==> src/rtl/hazard_if.sv <==
// Hazard controller bundle: pipeline register indices and enables in, stall/flush/forward
// controls out. The master side (pipeline) drives the observations; the slave side
// (hazard_ctrl) returns the controls.
// Build option: HAZARD_PERF_EN adds the StallCycles/FlushCount/FaultFlag counter outputs.
interface hazard_if #(
  parameter int REG_ADDR_WIDTH = 5,
  parameter int CNT_WIDTH      = 32
);
  logic [REG_ADDR_WIDTH-1:0] Rs1D, Rs2D, Rs1E, Rs2E, RdE, RdM, RdW;
  logic [1:0]                ResultSrcE;
  logic                      RegWriteM, RegWriteW, PCSrcE, MemReqM, MemReadyM;
  logic [1:0]                ForwardAE, ForwardBE;
  logic                      StallF, StallD, StallE, StallM;
  logic                      FlushD, FlushE, FlushW;
  logic                      MemFault;
  logic [1:0]                State;
`ifdef HAZARD_PERF_EN
  logic [CNT_WIDTH-1:0]      StallCycles, FlushCount, FaultFlag;
`endif

  // Counter width must be usable even when the counters are compiled out
  if (CNT_WIDTH < 1) begin : g_bad_cnt_width
    $error("hazard_if: CNT_WIDTH must be >= 1");
  end

  modport master (
    output Rs1D, Rs2D, Rs1E, Rs2E, RdE, RdM, RdW, ResultSrcE,
    output RegWriteM, RegWriteW, PCSrcE, MemReqM, MemReadyM,
    input  ForwardAE, ForwardBE, StallF, StallD, StallE, StallM,
    input  FlushD, FlushE, FlushW, MemFault, State
`ifdef HAZARD_PERF_EN
    , input StallCycles, FlushCount, FaultFlag
`endif
  );

  modport slave (
    input  Rs1D, Rs2D, Rs1E, Rs2E, RdE, RdM, RdW, ResultSrcE,
    input  RegWriteM, RegWriteW, PCSrcE, MemReqM, MemReadyM,
    output ForwardAE, ForwardBE, StallF, StallD, StallE, StallM,
    output FlushD, FlushE, FlushW, MemFault, State
`ifdef HAZARD_PERF_EN
    , output StallCycles, FlushCount, FaultFlag
`endif
  );
endinterface

==> src/rtl/hazard_ctrl.sv <==
// Pipeline hazard controller for the 5-stage RV32I core. Owns every pipeline-hold
// decision: E-stage forwarding, load-use stall, branch flush and the data-memory wait
// FSM with timeout. All controls are combinational from the inputs and the registered
// FSM state, so a hazard is acted on in the same cycle it appears.
// Build option: HAZARD_PERF_EN adds saturating stall/flush/fault performance counters.
module hazard_ctrl #(
  parameter int REG_ADDR_WIDTH = 5,
  parameter int MEM_TIMEOUT    = 16,
  parameter int CNT_WIDTH      = 32
) (
  input  logic     clk,
  input  logic     rst,
  hazard_if.slave  hz
);
  // A timeout of 1 still needs a one-bit counter
  localparam int CW = (MEM_TIMEOUT > 1) ? $clog2(MEM_TIMEOUT) : 1;
  localparam logic [CW-1:0] CNT_LAST = CW'(MEM_TIMEOUT - 1);

  if (MEM_TIMEOUT < 1 || CNT_WIDTH < 1) begin : g_bad_param
    $error("hazard_ctrl: MEM_TIMEOUT and CNT_WIDTH must be >= 1");
  end

  typedef enum logic [1:0] {
    ST_RUN      = 2'b00,
    ST_MEM_WAIT = 2'b01,
    ST_FAULT    = 2'b10
  } state_t;

  state_t        r_state;
  logic [CW-1:0] r_cnt;
  logic          r_fault;

  logic w_mem_stall;
  logic w_freeze;
  logic w_branch;
  logic w_lu_hit;
  logic w_load_use;
  logic w_stall_f;
  logic w_flush_e;

  // Operand forwarding: M has priority over W, and x0 is never forwarded
  genvar gi;
  for (gi = 0; gi < 2; gi++) begin : g_fwd
    logic [REG_ADDR_WIDTH-1:0] w_rs;
    logic [1:0]                w_sel;
    assign w_rs = (gi == 0) ? hz.Rs1E : hz.Rs2E;
    // Pick the youngest in-flight producer of this E-stage source register
    always_comb begin
      w_sel = 2'b00;
      if (hz.RegWriteM && (hz.RdM != '0) && (hz.RdM == w_rs))
        w_sel = 2'b10;
      else if (hz.RegWriteW && (hz.RdW != '0) && (hz.RdW == w_rs))
        w_sel = 2'b01;
    end
  end
  assign hz.ForwardAE = g_fwd[0].w_sel;
  assign hz.ForwardBE = g_fwd[1].w_sel;

  // Freeze beats branch flush, which beats load-use; a squashed D instruction
  // cannot cause a load-use stall
  assign w_mem_stall = hz.MemReqM && !hz.MemReadyM;
  assign w_freeze    = w_mem_stall || (r_state == ST_FAULT);
  assign w_branch    = hz.PCSrcE && !w_freeze;
  assign w_lu_hit    = (hz.ResultSrcE == 2'b01) && (hz.RdE != '0) &&
                       ((hz.RdE == hz.Rs1D) || (hz.RdE == hz.Rs2D));
  assign w_load_use  = w_lu_hit && !hz.PCSrcE && !w_freeze;

  assign w_stall_f = w_freeze || w_load_use;
  assign w_flush_e = w_branch || w_load_use;

  assign hz.StallF   = w_stall_f;
  assign hz.StallD   = w_stall_f;
  assign hz.StallE   = w_freeze;
  assign hz.StallM   = w_freeze;
  assign hz.FlushD   = w_branch;
  assign hz.FlushE   = w_flush_e;
  assign hz.FlushW   = w_freeze;
  assign hz.MemFault = r_fault;
  assign hz.State    = r_state;

  // Memory wait sequencer: count consecutive not-ready cycles, fault when exhausted
  always_ff @(posedge clk or posedge rst) begin
    if (rst) begin
      r_state <= ST_RUN;
      r_cnt   <= '0;
      r_fault <= 1'b0;
    end else begin
      case (r_state)
        ST_RUN: begin
          if (w_mem_stall) begin
            r_state <= ST_MEM_WAIT;
            r_cnt   <= '0;
          end
        end
        ST_MEM_WAIT: begin
          // A withdrawn request ends the wait just like a completed one
          if (!hz.MemReqM || hz.MemReadyM) begin
            r_state <= ST_RUN;
            r_cnt   <= '0;
          end else if (r_cnt == CNT_LAST) begin
            r_state <= ST_FAULT;
            r_fault <= 1'b1;
          end else begin
            r_cnt <= r_cnt + 1'b1;
          end
        end
        ST_FAULT: begin
          r_state <= ST_FAULT;
          r_fault <= 1'b1;
        end
        default: begin
          r_state <= ST_RUN;
          r_cnt   <= '0;
        end
      endcase
    end
  end

`ifdef HAZARD_PERF_EN
  logic       w_to_fault;
  logic [2:0] w_perf_inc;

  assign w_to_fault = (r_state == ST_MEM_WAIT) && w_mem_stall && (r_cnt == CNT_LAST);
  assign w_perf_inc = {w_to_fault, w_flush_e, w_stall_f};

  for (gi = 0; gi < 3; gi++) begin : g_perf
    logic [CNT_WIDTH-1:0] r_count;
    // Saturating event counter
    always_ff @(posedge clk or posedge rst) begin
      if (rst)
        r_count <= '0;
      else if (w_perf_inc[gi] && (r_count != '1))
        r_count <= r_count + 1'b1;
    end
  end

  assign hz.StallCycles = g_perf[0].r_count;
  assign hz.FlushCount  = g_perf[1].r_count;
  assign hz.FaultFlag   = g_perf[2].r_count;
`endif
endmodule
==> src/flat_wrapper.sv <==
// flat-port wrapper written by rule: the top's interface ports become plain ports
module hazard_ctrl_flat 
#(
  parameter int REG_ADDR_WIDTH = 5,
  parameter int MEM_TIMEOUT    = 16,
  parameter int CNT_WIDTH      = 32
)
  (clk, rst, hz_Rs1D, hz_Rs2D, hz_Rs1E, hz_Rs2E, hz_RdE, hz_RdM, hz_RdW, hz_ResultSrcE, hz_RegWriteM, hz_RegWriteW, hz_PCSrcE, hz_MemReqM, hz_MemReadyM, hz_ForwardAE, hz_ForwardBE, hz_StallF, hz_StallD, hz_StallE, hz_StallM, hz_FlushD, hz_FlushE, hz_FlushW, hz_MemFault, hz_State);
  hazard_if #(.REG_ADDR_WIDTH(REG_ADDR_WIDTH), .CNT_WIDTH(CNT_WIDTH)) hz_i ();
  input  logic clk;
  input  logic rst;
  input wire logic [$bits(hz_i.Rs1D)-1:0] hz_Rs1D;
  input wire logic [$bits(hz_i.Rs2D)-1:0] hz_Rs2D;
  input wire logic [$bits(hz_i.Rs1E)-1:0] hz_Rs1E;
  input wire logic [$bits(hz_i.Rs2E)-1:0] hz_Rs2E;
  input wire logic [$bits(hz_i.RdE)-1:0] hz_RdE;
  input wire logic [$bits(hz_i.RdM)-1:0] hz_RdM;
  input wire logic [$bits(hz_i.RdW)-1:0] hz_RdW;
  input wire logic [$bits(hz_i.ResultSrcE)-1:0] hz_ResultSrcE;
  input wire logic [$bits(hz_i.RegWriteM)-1:0] hz_RegWriteM;
  input wire logic [$bits(hz_i.RegWriteW)-1:0] hz_RegWriteW;
  input wire logic [$bits(hz_i.PCSrcE)-1:0] hz_PCSrcE;
  input wire logic [$bits(hz_i.MemReqM)-1:0] hz_MemReqM;
  input wire logic [$bits(hz_i.MemReadyM)-1:0] hz_MemReadyM;
  output wire logic [$bits(hz_i.ForwardAE)-1:0] hz_ForwardAE;
  output wire logic [$bits(hz_i.ForwardBE)-1:0] hz_ForwardBE;
  output wire logic [$bits(hz_i.StallF)-1:0] hz_StallF;
  output wire logic [$bits(hz_i.StallD)-1:0] hz_StallD;
  output wire logic [$bits(hz_i.StallE)-1:0] hz_StallE;
  output wire logic [$bits(hz_i.StallM)-1:0] hz_StallM;
  output wire logic [$bits(hz_i.FlushD)-1:0] hz_FlushD;
  output wire logic [$bits(hz_i.FlushE)-1:0] hz_FlushE;
  output wire logic [$bits(hz_i.FlushW)-1:0] hz_FlushW;
  output wire logic [$bits(hz_i.MemFault)-1:0] hz_MemFault;
  output wire logic [$bits(hz_i.State)-1:0] hz_State;
  assign hz_i.Rs1D = hz_Rs1D;
  assign hz_i.Rs2D = hz_Rs2D;
  assign hz_i.Rs1E = hz_Rs1E;
  assign hz_i.Rs2E = hz_Rs2E;
  assign hz_i.RdE = hz_RdE;
  assign hz_i.RdM = hz_RdM;
  assign hz_i.RdW = hz_RdW;
  assign hz_i.ResultSrcE = hz_ResultSrcE;
  assign hz_i.RegWriteM = hz_RegWriteM;
  assign hz_i.RegWriteW = hz_RegWriteW;
  assign hz_i.PCSrcE = hz_PCSrcE;
  assign hz_i.MemReqM = hz_MemReqM;
  assign hz_i.MemReadyM = hz_MemReadyM;
  assign hz_ForwardAE = hz_i.ForwardAE;
  assign hz_ForwardBE = hz_i.ForwardBE;
  assign hz_StallF = hz_i.StallF;
  assign hz_StallD = hz_i.StallD;
  assign hz_StallE = hz_i.StallE;
  assign hz_StallM = hz_i.StallM;
  assign hz_FlushD = hz_i.FlushD;
  assign hz_FlushE = hz_i.FlushE;
  assign hz_FlushW = hz_i.FlushW;
  assign hz_MemFault = hz_i.MemFault;
  assign hz_State = hz_i.State;
  hazard_ctrl #(.REG_ADDR_WIDTH(REG_ADDR_WIDTH), .MEM_TIMEOUT(MEM_TIMEOUT), .CNT_WIDTH(CNT_WIDTH)) u_core (.clk(clk), .rst(rst), .hz(hz_i));
endmodule
==> config.mk <==
export PLATFORM = ihp-sg13g2
export DESIGN_NAME = hazard_ctrl_flat
export DESIGN_NICKNAME = d
export VERILOG_FILES = /design/src/rtl/hazard_if.sv /design/src/rtl/hazard_ctrl.sv /design/src/flat_wrapper.sv
export SDC_FILE = /design/constraint.sdc
export NUM_CORES = 1
export LEC_CHECK = 0
export BUFFER_PORTS_ARGS = -buffer_cell sg13g2_buf_2
export CORE_AREA = 20 20 83 86
export CTS_CLUSTER_DIAMETER = 120
export DETAILED_ROUTE_END_ITERATION = 10
export DIE_AREA = 0 0 103 106
export GPL_TIMING_DRIVEN = 0
export PLACE_DENSITY = 0.63
export SLEW_MARGIN = 20
export SYNTH_ARGS = -nofsm -noshare
export SYNTH_HDL_FRONTEND = slang
export SYNTH_SLANG_ARGS = --single-unit
==> constraint.sdc <==
create_clock -name clk -period 1.5 [get_ports clk]
set_input_delay 0.15 -clock clk [delete_from_list [all_inputs] [get_ports clk]]
set_output_delay 0.15 -clock clk [all_outputs]
set_load 0.05 [all_outputs]
==> results.ini, run 1 <==
[cts]
clockRootBuffer = buf_2
cts-resized-gates = 0
cts_tree = built
htree_levels = 1
clock_path_buffers = 2
worstSkewPairLatency_ns = 0.15
cts_setup_buffers = 0
numClockSinks = 7
clk_pin_slew_ns = 0.04
cts-hold-fix-buffers = 0
numCtsBuffers = 3

[pwr]
power_leakage_uw = 0.122
cellPowerDensity_nw_per_um2 = 266
ir_drop_mv = 2.27
p_total_uw = 513

[sta]
finalWorstSetupSlack_ns = 0.250
clock.fmax_mhz = 800
finClkSkew_ns = 0.00336
setup_viol = 0
hold_violations = 0
drv_fanout = 0
worst_slew_pin_slew_ns = 0.222
fin_crit_sh_pct = 83.3
finalWorstPathRequiredPeriod_ns = 1.25
slew_headroom_pct = 91.1
hold_ws_ns = 0.215
slew_viol_final = 0
rsz0062_at_grt = false

[critical_path]
crit_path_frequent_cell = buf_2
worst-path-buf-inv = 2
cp.required_ns = 1.35
path_delay_family = simple AND/OR/NAND/NOR gates
crit_type = in -> out
end_kind = output port
critPathLaunchType = primary input
arrival_ns = 1.10
cpPeakStageDelay_ns = 0.21
cp_slowest_cell = or4_1
crit_chain = buf_2, or4_1, o21ai_1, nor4_2, nor4_1, buf_2
worst-path-max-fanout = 3

[floorplan]
nWellTaps = 0
die_h_um = 106
ios = 58
coreArea_um2 = 3770
start_util_pct = 35.6
die_x_um = 103
num_rows = 16
dieArea_um2 = 10900

[synth]
synth_cell_types = 22
synth-compound-area-share_pct = 10.9
yosysWarnings = 1
synth_comb_area_leader = XOR/XNOR gates
synth_nets = 143
synth.cell_area_um2 = 1340
synth-seq-cells = 7
synth_cells = 99
syn_avg_cell_area_um2 = 13.6
synthMuxAreaShare_pct = 0
synth_xor_area_share_pct = 32.4
yosysSeqAreaShare_pct = 25.5
synth_simple_gate_area_share_pct = 25.6

[cells_and_area]
mostFrequentLayoutCell = buf_2
drive_gt1_share_pct = 40.6
area_growth_syn_to_layout_pct = 43.3
nets = 205
fillers = 253
fin_cells = 160
final_util_pct = 51.1
final_cell_mix = buf_2, xor2_1, inv_1, o21ai_1, dfrbpq_1
antennaDiodeCount = 0

[global_routing]
grt_antenna_before_repair = 0
track_usage_pct = 5.12
grt_pass1_wl_um = 6090
grt-ovfl-total = 0
grt_pass1_vias = 930
grt_max_degree = 8

[run_status]
status = completed

[drt]
drt_iter0_markers = 17
avgViaCountPerCell = 5.26
num_vias = 842
finalWirelength_um = 3920
drc = 0
first_pass_iters = 4
ant_nets = 0
routedWlPerCell_um = 24.5

[placed_design]
portBuffers = 57
routabilityCongestion = 0.589
post-place-cells = 156
hpwl_um = 3590
dpl_worst_slack_ns = 0.248

[hold_path]
worst_hold_path_type = in -> reg

[flow_run]
drv_cap = 0

## layer usage
metal	up-vias	part of all wire (%)	wire (um)	track usage (%)
Metal1	458	-	-	-
Metal2	375	49	1900	12.0
Metal3	9	51	1980	8.89
Metal4	0	0.89	35	0
Metal5	-	0	0	0
## final cells by class
class	instances	area (um2)	area share, %
repair buffers	57	517	26.8
clock inverters	1	5.44	0.282
inverters	8	43.5	2.26
clock buffers	3	27.2	1.41
flip-flops and latches	7	343	17.8
plain buffers	4	30.8	1.60
multi-input cells	80	960	49.8
## stage by stage
step / setup TNS (ns) / cell area [um2]
2_1_floorplan: -0.0244 / 1380
3_3_place_gp: 0 / 1890
3_5_place_dp: 0 / 1890
4_1_cts: 0 / 1930
5_1_grt: 0 / 1930
6_report: 0 / 1930
## kinds of logic after synthesis
family,count (synthesis)
buffers and inverters,12
and+or+nand+nor,35
AOI/OAI and AO/OA,15
DFF,7
xor gates and xnor gates,30
## sequential cells by signal, indices dropped and copies added (netlist names)
| name | cells |
|---|---|
| u_core.hz.State | 2 |
| u_core.r_cnt | 4 |
| u_core.hz.MemFault | 1 |
## synth_stat cells
master | count | share of area [%]
a21o_1 | 2 | 1.9
a21oi_1 | 2 | 1.3
a22oi_1 | 2 | 1.6
and3_1 | 1 | 0.94
buf_1 | 3 | 1.6
buf_2 | 1 | 0.67
dfrbpq_1 | 7 | 26
inv_1 | 8 | 3.2
nand2_1 | 6 | 3.2
nand2b_1 | 1 | 0.67
nand3_1 | 3 | 2.0
nand3b_1 | 1 | 0.94
nor2_1 | 5 | 2.7
nor2b_1 | 2 | 1.3
nor2b_2 | 1 | 0.94
nor3_1 | 3 | 2.0
nor4_1 | 5 | 4.0
o21ai_1 | 9 | 6.1
or2_1 | 2 | 1.3
or4_1 | 5 | 5.4
xnor2_1 | 6 | 6.5
xor2_1 | 24 | 26
## final timing paths
kind | start | end | slack [ns] | cells past startpoint
max | hz_RdM[2] | hz_ForwardAE[0] | 0.25 | 6
min in group asynchronous | rst | u_core.hz.MemFault$_DFFE_PP0P_ | 0.35 | 2
min | hz_MemReadyM | u_core.hz.State[0]$_DFFE_PP0P_ | 0.21 | 4
min reg2reg | u_core.r_cnt[1]$_DFFE_PP0P_ | u_core.r_cnt[1]$_DFFE_PP0P_ | 0.31 | 2
max reg2reg | u_core.r_cnt[0]$_DFFE_PP0P_ | u_core.hz.MemFault$_DFFE_PP0P_ | 0.63 | 4
max in group asynchronous | rst | u_core.r_cnt[2]$_DFFE_PP0P_ | 1.13 | 2
## worst register-to-register path, delay by kind of cell (launching register included)
kind	cells	stage delay, ns
and+or+nand+nor	3	0.38
DFF	1	0.21
AOI/OAI and AO/OA	1	0.17
## report_power, final
group | switching, uW | internal (uW)
Sequential | 3.76 | 262
Clock | 42.0 | 41.4
Combinational | 87.5 | 76.2
Note: power is estimated with default switching activity, not from simulation.
==> run 2, diff against run 1 <==
--- a/config.mk
+++ b/config.mk
@@ -5,13 +5,14 @@
 export SDC_FILE = /design/constraint.sdc
 export NUM_CORES = 1
 export LEC_CHECK = 0
+export ABC_AREA = 1
 export BUFFER_PORTS_ARGS = -buffer_cell sg13g2_buf_2
 export CORE_AREA = 20 20 83 86
 export CTS_CLUSTER_DIAMETER = 120
 export DETAILED_ROUTE_END_ITERATION = 10
 export DIE_AREA = 0 0 103 106
 export GPL_TIMING_DRIVEN = 0
-export PLACE_DENSITY = 0.63
+export PLACE_DENSITY = 0.68
 export SLEW_MARGIN = 20
 export SYNTH_ARGS = -nofsm -noshare
 export SYNTH_HDL_FRONTEND = slang
==> constraint.sdc (replaced) <==
create_clock -name clk -period 1 [get_ports clk]
set_input_delay 0.1 -clock clk [delete_from_list [all_inputs] [get_ports clk]]
set_output_delay 0.1 -clock clk [all_outputs]
set_load 0.05 [all_outputs]
==> run 2 against run 1 <==
The flow now finishes with violations (negative setup slack). Combinational power is 63% higher. Hold slack got worse by 0.0027 ns. Global-route usage hardly changed. Register-to-register slack got worse by 0.56 ns. Highest routed layer unchanged. Final cell count up 18%. Flip-flop and latch count stayed put. Sequential share of layout area down 1.8 points. Die area unchanged. Synthesized area increased by 6.6%. Critical path type is now reg -> out. Clock-buffer cell count stayed put. Largest power group unchanged. Clock power grew 50%. Sequential power up 45%.
==> results.ini, run 2 <==
[drt]
routedWlPerCell_um = 22.6
first_pass_iters = 4
finalWirelength_um = 4240
ant_nets = 0
drt_iter0_markers = 50
num_vias = 929
avgViaCountPerCell = 4.94
drc = 0

[sta]
rsz0062_at_grt = true
hold_violations = 0
fin_crit_sh_pct = 101
finalWorstSetupSlack_ns = -0.0124
slew_viol_final = 0
finClkSkew_ns = 0.00133
drv_fanout = 0
clock.fmax_mhz = 988
setup_viol = 2
slew_headroom_pct = 92.3
worst_slew_pin_slew_ns = 0.193
finalWorstPathRequiredPeriod_ns = 1.01

[synth]
yosysWarnings = 1
synth_nets = 163
synth_area_leaders = dfrbpq_1, xnor2_1, nand2_1
ys.flop_type = dfrbpq_1
synth_cell_types = 20
synth_cells = 119
synth_top_area_cell = dfrbpq_1
synth-seq-cells = 7
synth_top_area_share_pct = 23.9
synth.cell_area_um2 = 1430
yosysMostFrequentCell = nand2_1
synthTopCellsByCount = nand2_1, xnor2_1, nor2_1
yosysSeqAreaShare_pct = 23.9
syn_avg_cell_area_um2 = 12.0

[placed_design]
hpwl_um = 3740
routabilityCongestion = 0.562
portBuffers = 57

[cts]
clock_path_buffers = 2
htree_levels = 1
cts-hold-fix-buffers = 0
numCtsBuffers = 3
clockRootBuffer = buf_2
cts_tree = built
numClockSinks = 7
worstSkewPairLatency_ns = 0.15
clk_pin_slew_ns = 0.05

[pwr]
switching_share_pct = 26.1
combPwrFrac_pct = 34.4
pwr-share-clk_pct = 16.0
p_int_uw = 577
ir_drop_mv = 5.63
seqPwrFrac_pct = 49.6
p_switching_uw = 204
cellPowerDensity_nw_per_um2 = 361
power_leakage_uw = 0.114
p_total_uw = 781

[floorplan]
die_h_um = 106
num_rows = 16
coreArea_um2 = 3770
nWellTaps = 0
ios = 58
dieArea_um2 = 10900
die_x_um = 103
start_util_pct = 38.0

[critical_path]
critPathLaunchType = register
crit_type = reg -> out
end_kind = output port
crit_chain = inv_2, nor2_2, nor2_2, nand3_1, a21oi_1, nand2_2, buf_2, nand2_2, buf_8
arrival_ns = 0.91
cpPeakStageDelay_ns = 0.19
cp.required_ns = 0.90
worst-path-max-fanout = 2
cp_slowest_cell = dfrbpq_2

[cells_and_area]
top_register = u_core.r_cnt
largest_reg_flops = 4
drive_gt1_share_pct = 44.1
nets = 233
register_area_um2 = 347
mostFrequentLayoutCell = buf_2
final_util_pct = 57.4
final_cell_mix = buf_2, nand2_1, xnor2_1, inv_1, nor2_1
multi_input_area_um2 = 1030
antennaDiodeCount = 0
fillers = 224
area_growth_syn_to_layout_pct = 51.1

[global_routing]
grt_max_degree = 8
grt_antenna_before_repair = 0
grt-ovfl-total = 0
grt_pass1_wl_um = 6130
track_usage_pct = 5.14
grt_pass1_vias = 904

[hold_path]
worst_hold_path_type = in -> reg

[run_status]
status = finished, violations left
violations = negative setup slack

[flow_run]
drv_cap = 0

## run 2: area by class of cell
class                   instances  share of cell area [%]
clock buffers                   3                    1.26
multi-input cells              95                    47.5
clock inverters                 1                   0.251
repair buffers                 65                    29.2
inverters                      14                    4.02
flip-flops and latches          7                    16.0
plain buffers                   3                    1.76
## run 2: power groups by stage
stage,Combinational [uW],Sequential [uW],Clock [uW]
finish,268,387,125
global route,288,387,144
CTS,263,387,129
detailed placement,250,393,0
global placement,244,393,0
floorplan,136,396,0
## run 2: worst max-delay path, delay by kind of cell (launching register included)
kind / cells / cell delay, ns
buf+inv: 3 / 0.19
flops: 1 / 0.19
compound gates: 1 / 0.09
simple gates: 5 / 0.28
## run 2: final timing paths
path | to | slack [ns] | cells after the start | startpoint
worst max register to register | u_core.r_cnt[0]$_DFFE_PP0P_ | 0.07 | 7 | u_core.hz.State[0]$_DFFE_PP0P_
worst max-delay path | hz_FlushE | -0.01 | 9 | u_core.hz.State[1]$_DFFE_PP0P_
max in group asynchronous | u_core.r_cnt[3]$_DFFE_PP0P_ | 0.67 | 2 | rst
min in group asynchronous | u_core.hz.State[1]$_DFFE_PP0P_ | 0.31 | 2 | rst
worst min register to register | u_core.r_cnt[2]$_DFFE_PP0P_ | 0.30 | 2 | u_core.r_cnt[2]$_DFFE_PP0P_
worst min-delay path | u_core.hz.State[0]$_DFFE_PP0P_ | 0.21 | 5 | hz_MemReqM
## run 2: per-layer routing
metal	up-vias	global-route usage (%)	wire (um)
Metal1	508	-	-
Metal2	398	14.7	2590
Metal3	23	7.04	1560
Metal4	0	0	89
Metal5	-	0	0
## run 2: what timing repair did
action	4_1_cts	5_1_grt
pin swaps	4	3
endpoints found under the setup margin	3	9
setup buffers	5	3
gates resized for setup	4	4
## run 2: cells by family (layout without fill, tap and decap cells)
kind of cell    after synthesis  after routing  synth area share (%)
compound gates                4              4                  2.91
xor+xnor                     30             30                  30.4
buf+inv                      17             86                  7.34
simple gates                 61             61                  35.4
flops                         7              7                  23.9
## run 2: stage by stage
step           setup TNS (ns)  setup WS, ns  cell area, um2  hold slack, ns  instances
2_1_floorplan          -0.155        -0.155            1500           0.266        119
3_3_place_gp                0        0.0281            2020           0.275        176
3_5_place_dp                0        0.0219            2020           0.292        176
4_1_cts               -0.0196       -0.0188            2130           0.195        185
5_1_grt                -0.308       -0.0740            2170           0.217        188
6_report              -0.0182       -0.0124            2170           0.212        188
==> run 3, diff against run 2 <==
--- a/config.mk
+++ b/config.mk
@@ -12,7 +12,7 @@
 export DETAILED_ROUTE_END_ITERATION = 10
 export DIE_AREA = 0 0 103 106
 export GPL_TIMING_DRIVEN = 0
-export PLACE_DENSITY = 0.68
+export PLACE_DENSITY = 0.65
 export SLEW_MARGIN = 20
 export SYNTH_ARGS = -nofsm -noshare
 export SYNTH_HDL_FRONTEND = slang
==> constraint.sdc (replaced) <==
create_clock -name clk -period 1.1 [get_ports clk]
set_input_delay 0.11 -clock clk [delete_from_list [all_inputs] [get_ports clk]]
set_output_delay 0.11 -clock clk [all_outputs]
set_load 0.05 [all_outputs]
==> run 3 against run 2 <==
The run now ends clean. Flip-flop and latch count unchanged. Non-clock buffer count shrank 6. Critical path depth shrank 1. Sequential share of layout area increased by 0.48 points. First-iteration DRC count down 48%. Global-route usage is essentially flat. Routed wire length fell by 4.6%. Via count is 4.0% lower. Clock skew about the same. Die area stayed put. Final cell count is 3.2% lower.
==> results.ini, run 3 (synthesized netlist as in run 2, its figures left out) <==
[cells_and_area]
final_util_pct = 55.7
area_growth_syn_to_layout_pct = 46.7
drive_gt1_share_pct = 44.5
antennaDiodeCount = 0
final_cell_mix = buf_2, nand2_1, xnor2_1, inv_1, nor2_1
nets = 227
mostFrequentLayoutCell = buf_2
stdcell_area_um2 = 2100
largest_reg_flops = 4
top_register = u_core.r_cnt

[cts]
cts_tree = built
worstSkewPairLatency_ns = 0.15
clk_pin_slew_ns = 0.04
clock_path_buffers = 2
htree_levels = 1
clockRootBuffer = buf_2
numCtsBuffers = 3
numClockSinks = 7

[floorplan]
dieArea_um2 = 10900
start_util_pct = 38.0
ios = 58
die_x_um = 103
coreArea_um2 = 3770
die_h_um = 106
nWellTaps = 0
num_rows = 16

[critical_path]
crit_chain = inv_2, nor2_2, nor2_2, nand3_1, a21oi_2, nand2_2, nand2_2, buf_2
cp.required_ns = 0.99
end_kind = output port
arrival_ns = 0.96
critPathLaunchType = register
r2r_end = u_core.r_cnt[3]$_DFFE_PP0P_
r2r_setup_slack_ns = 0.21
cpPeakStageDelay_ns = 0.19
crit_type = reg -> out
r2r-start = u_core.hz.State[0]$_DFFE_PP0P_
worst-path-max-fanout = 3
cp_slowest_cell = dfrbpq_2
r2r_cells = 6

[global_routing]
track_usage_pct = 5.11
grt_pass1_wl_um = 6060
grt_antenna_before_repair = 0
grt_max_degree = 8
grt-ovfl-total = 0
grt_pass1_vias = 934

[flow_run]
drv_cap = 0

[drt]
num_vias = 892
ant_nets = 0
routedWlPerCell_um = 22.2
avgViaCountPerCell = 4.90
first_pass_iters = 4
drc = 0
finalWirelength_um = 4050
drt_iter0_markers = 26

[placed_design]
dpl_worst_slack_ns = 0.0122
routabilityCongestion = 0.542
dpl-instance-area_um2 = 2000
hpwl_um = 3650
portBuffers = 57

[pwr]
cellPowerDensity_nw_per_um2 = 332
ir_drop_mv = 2.48
power_leakage_uw = 0.117

[sta]
rsz0062_at_grt = true
hold_ws_ns = 0.213
clock.fmax_mhz = 937
finalWorstPathRequiredPeriod_ns = 1.07
hold_violations = 0
finClkSkew_ns = 0.00106
slew_headroom_pct = 91.9
slew_viol_final = 0
drv_fanout = 0
finalWorstSetupSlack_ns = 0.0324
setup_viol = 0
fin_crit_sh_pct = 97.1
worst_slew_pin_slew_ns = 0.203

[hold_path]
worst_hold_path_type = in -> reg
hold-path-endpoint = u_core.hz.State[0]$_DFFE_PP0P_
holdPathStages = 5
hp-start = hz_MemReqM

[run_status]
status = completed

run 3: worst max-delay path by stage:
| stage | from | to | slack (ns) |
|---|---|---|---|
| final | u_core.hz.State[1]$_DFFE_PP0P_ | hz_StallD | 0.03 |
| after floorplan | u_core.hz.State[1]$_DFFE_PP0P_ | hz_FlushE | -0.15 |
| after detailed placement | u_core.hz.State[1]$_DFFE_PP0P_ | hz_StallF | 0.01 |
| after CTS | u_core.hz.State[1]$_DFFE_PP0P_ | hz_StallD | 0.02 |
| after global routing | u_core.hz.State[1]$_DFFE_PP0P_ | hz_StallF | -0.03 |
| after global placement | hz_MemReadyM | hz_StallF | 0.01 |
run 3: final cells by class:
| cell class | instances | area, um2 |
|---|---|---|
| fill | 226 | 1670 |
| multi-input combinational | 95 | 1030 |
| timing repair buffer | 59 | 573 |
| sequential | 7 | 347 |
| inverter | 14 | 85.3 |
| buffer | 3 | 38.1 |
| clock buffer | 3 | 27.2 |
| clock inverter | 1 | 5.44 |
run 3: timing repair:
item                                    CTS  global route
resized for setup                         5             4
endpoints found under the setup margin    3             3
pin swaps                                 2             2
setup buffers                             1             1
hold buffers                              0             0
run 3: through the flow:
stage / power [uW] / cells / TNS [ns]
after detailed placement: 583 / 176 / 0
after CTS: 698 / 181 / 0
after floorplan: 482 / 119 / -0.148
after global placement: 578 / 176 / 0
after global routing: 732 / 182 / -0.0573
final: 699 / 182 / 0
run 3: where the power goes:
group | total [uW] | switching, uW | internal, uW
logic | 237 | 122 | 114
clock network | 109 | 52.5 | 56.4
registers | 353 | 3.19 | 350
total | 699 | 178 | 521
run 3: worst max-delay path: cells and delay by family, from the launching register on:
| kind | cells | cell delay (ns) |
|---|---|---|
| AO/OA/AOI/OAI | 1 | 0.09 |
| AND/OR/NAND/NOR | 5 | 0.34 |
| buffers and inverters | 2 | 0.19 |
| flip-flops | 1 | 0.19 |
run 3: routing by layer:
metal	vias to the layer above	global-route usage, %	wire length (um)
Metal1	495	-	-
Metal2	393	13.7	2450
Metal3	4	7.60	1580
Metal4	0	0	13
Metal5	-	0	0
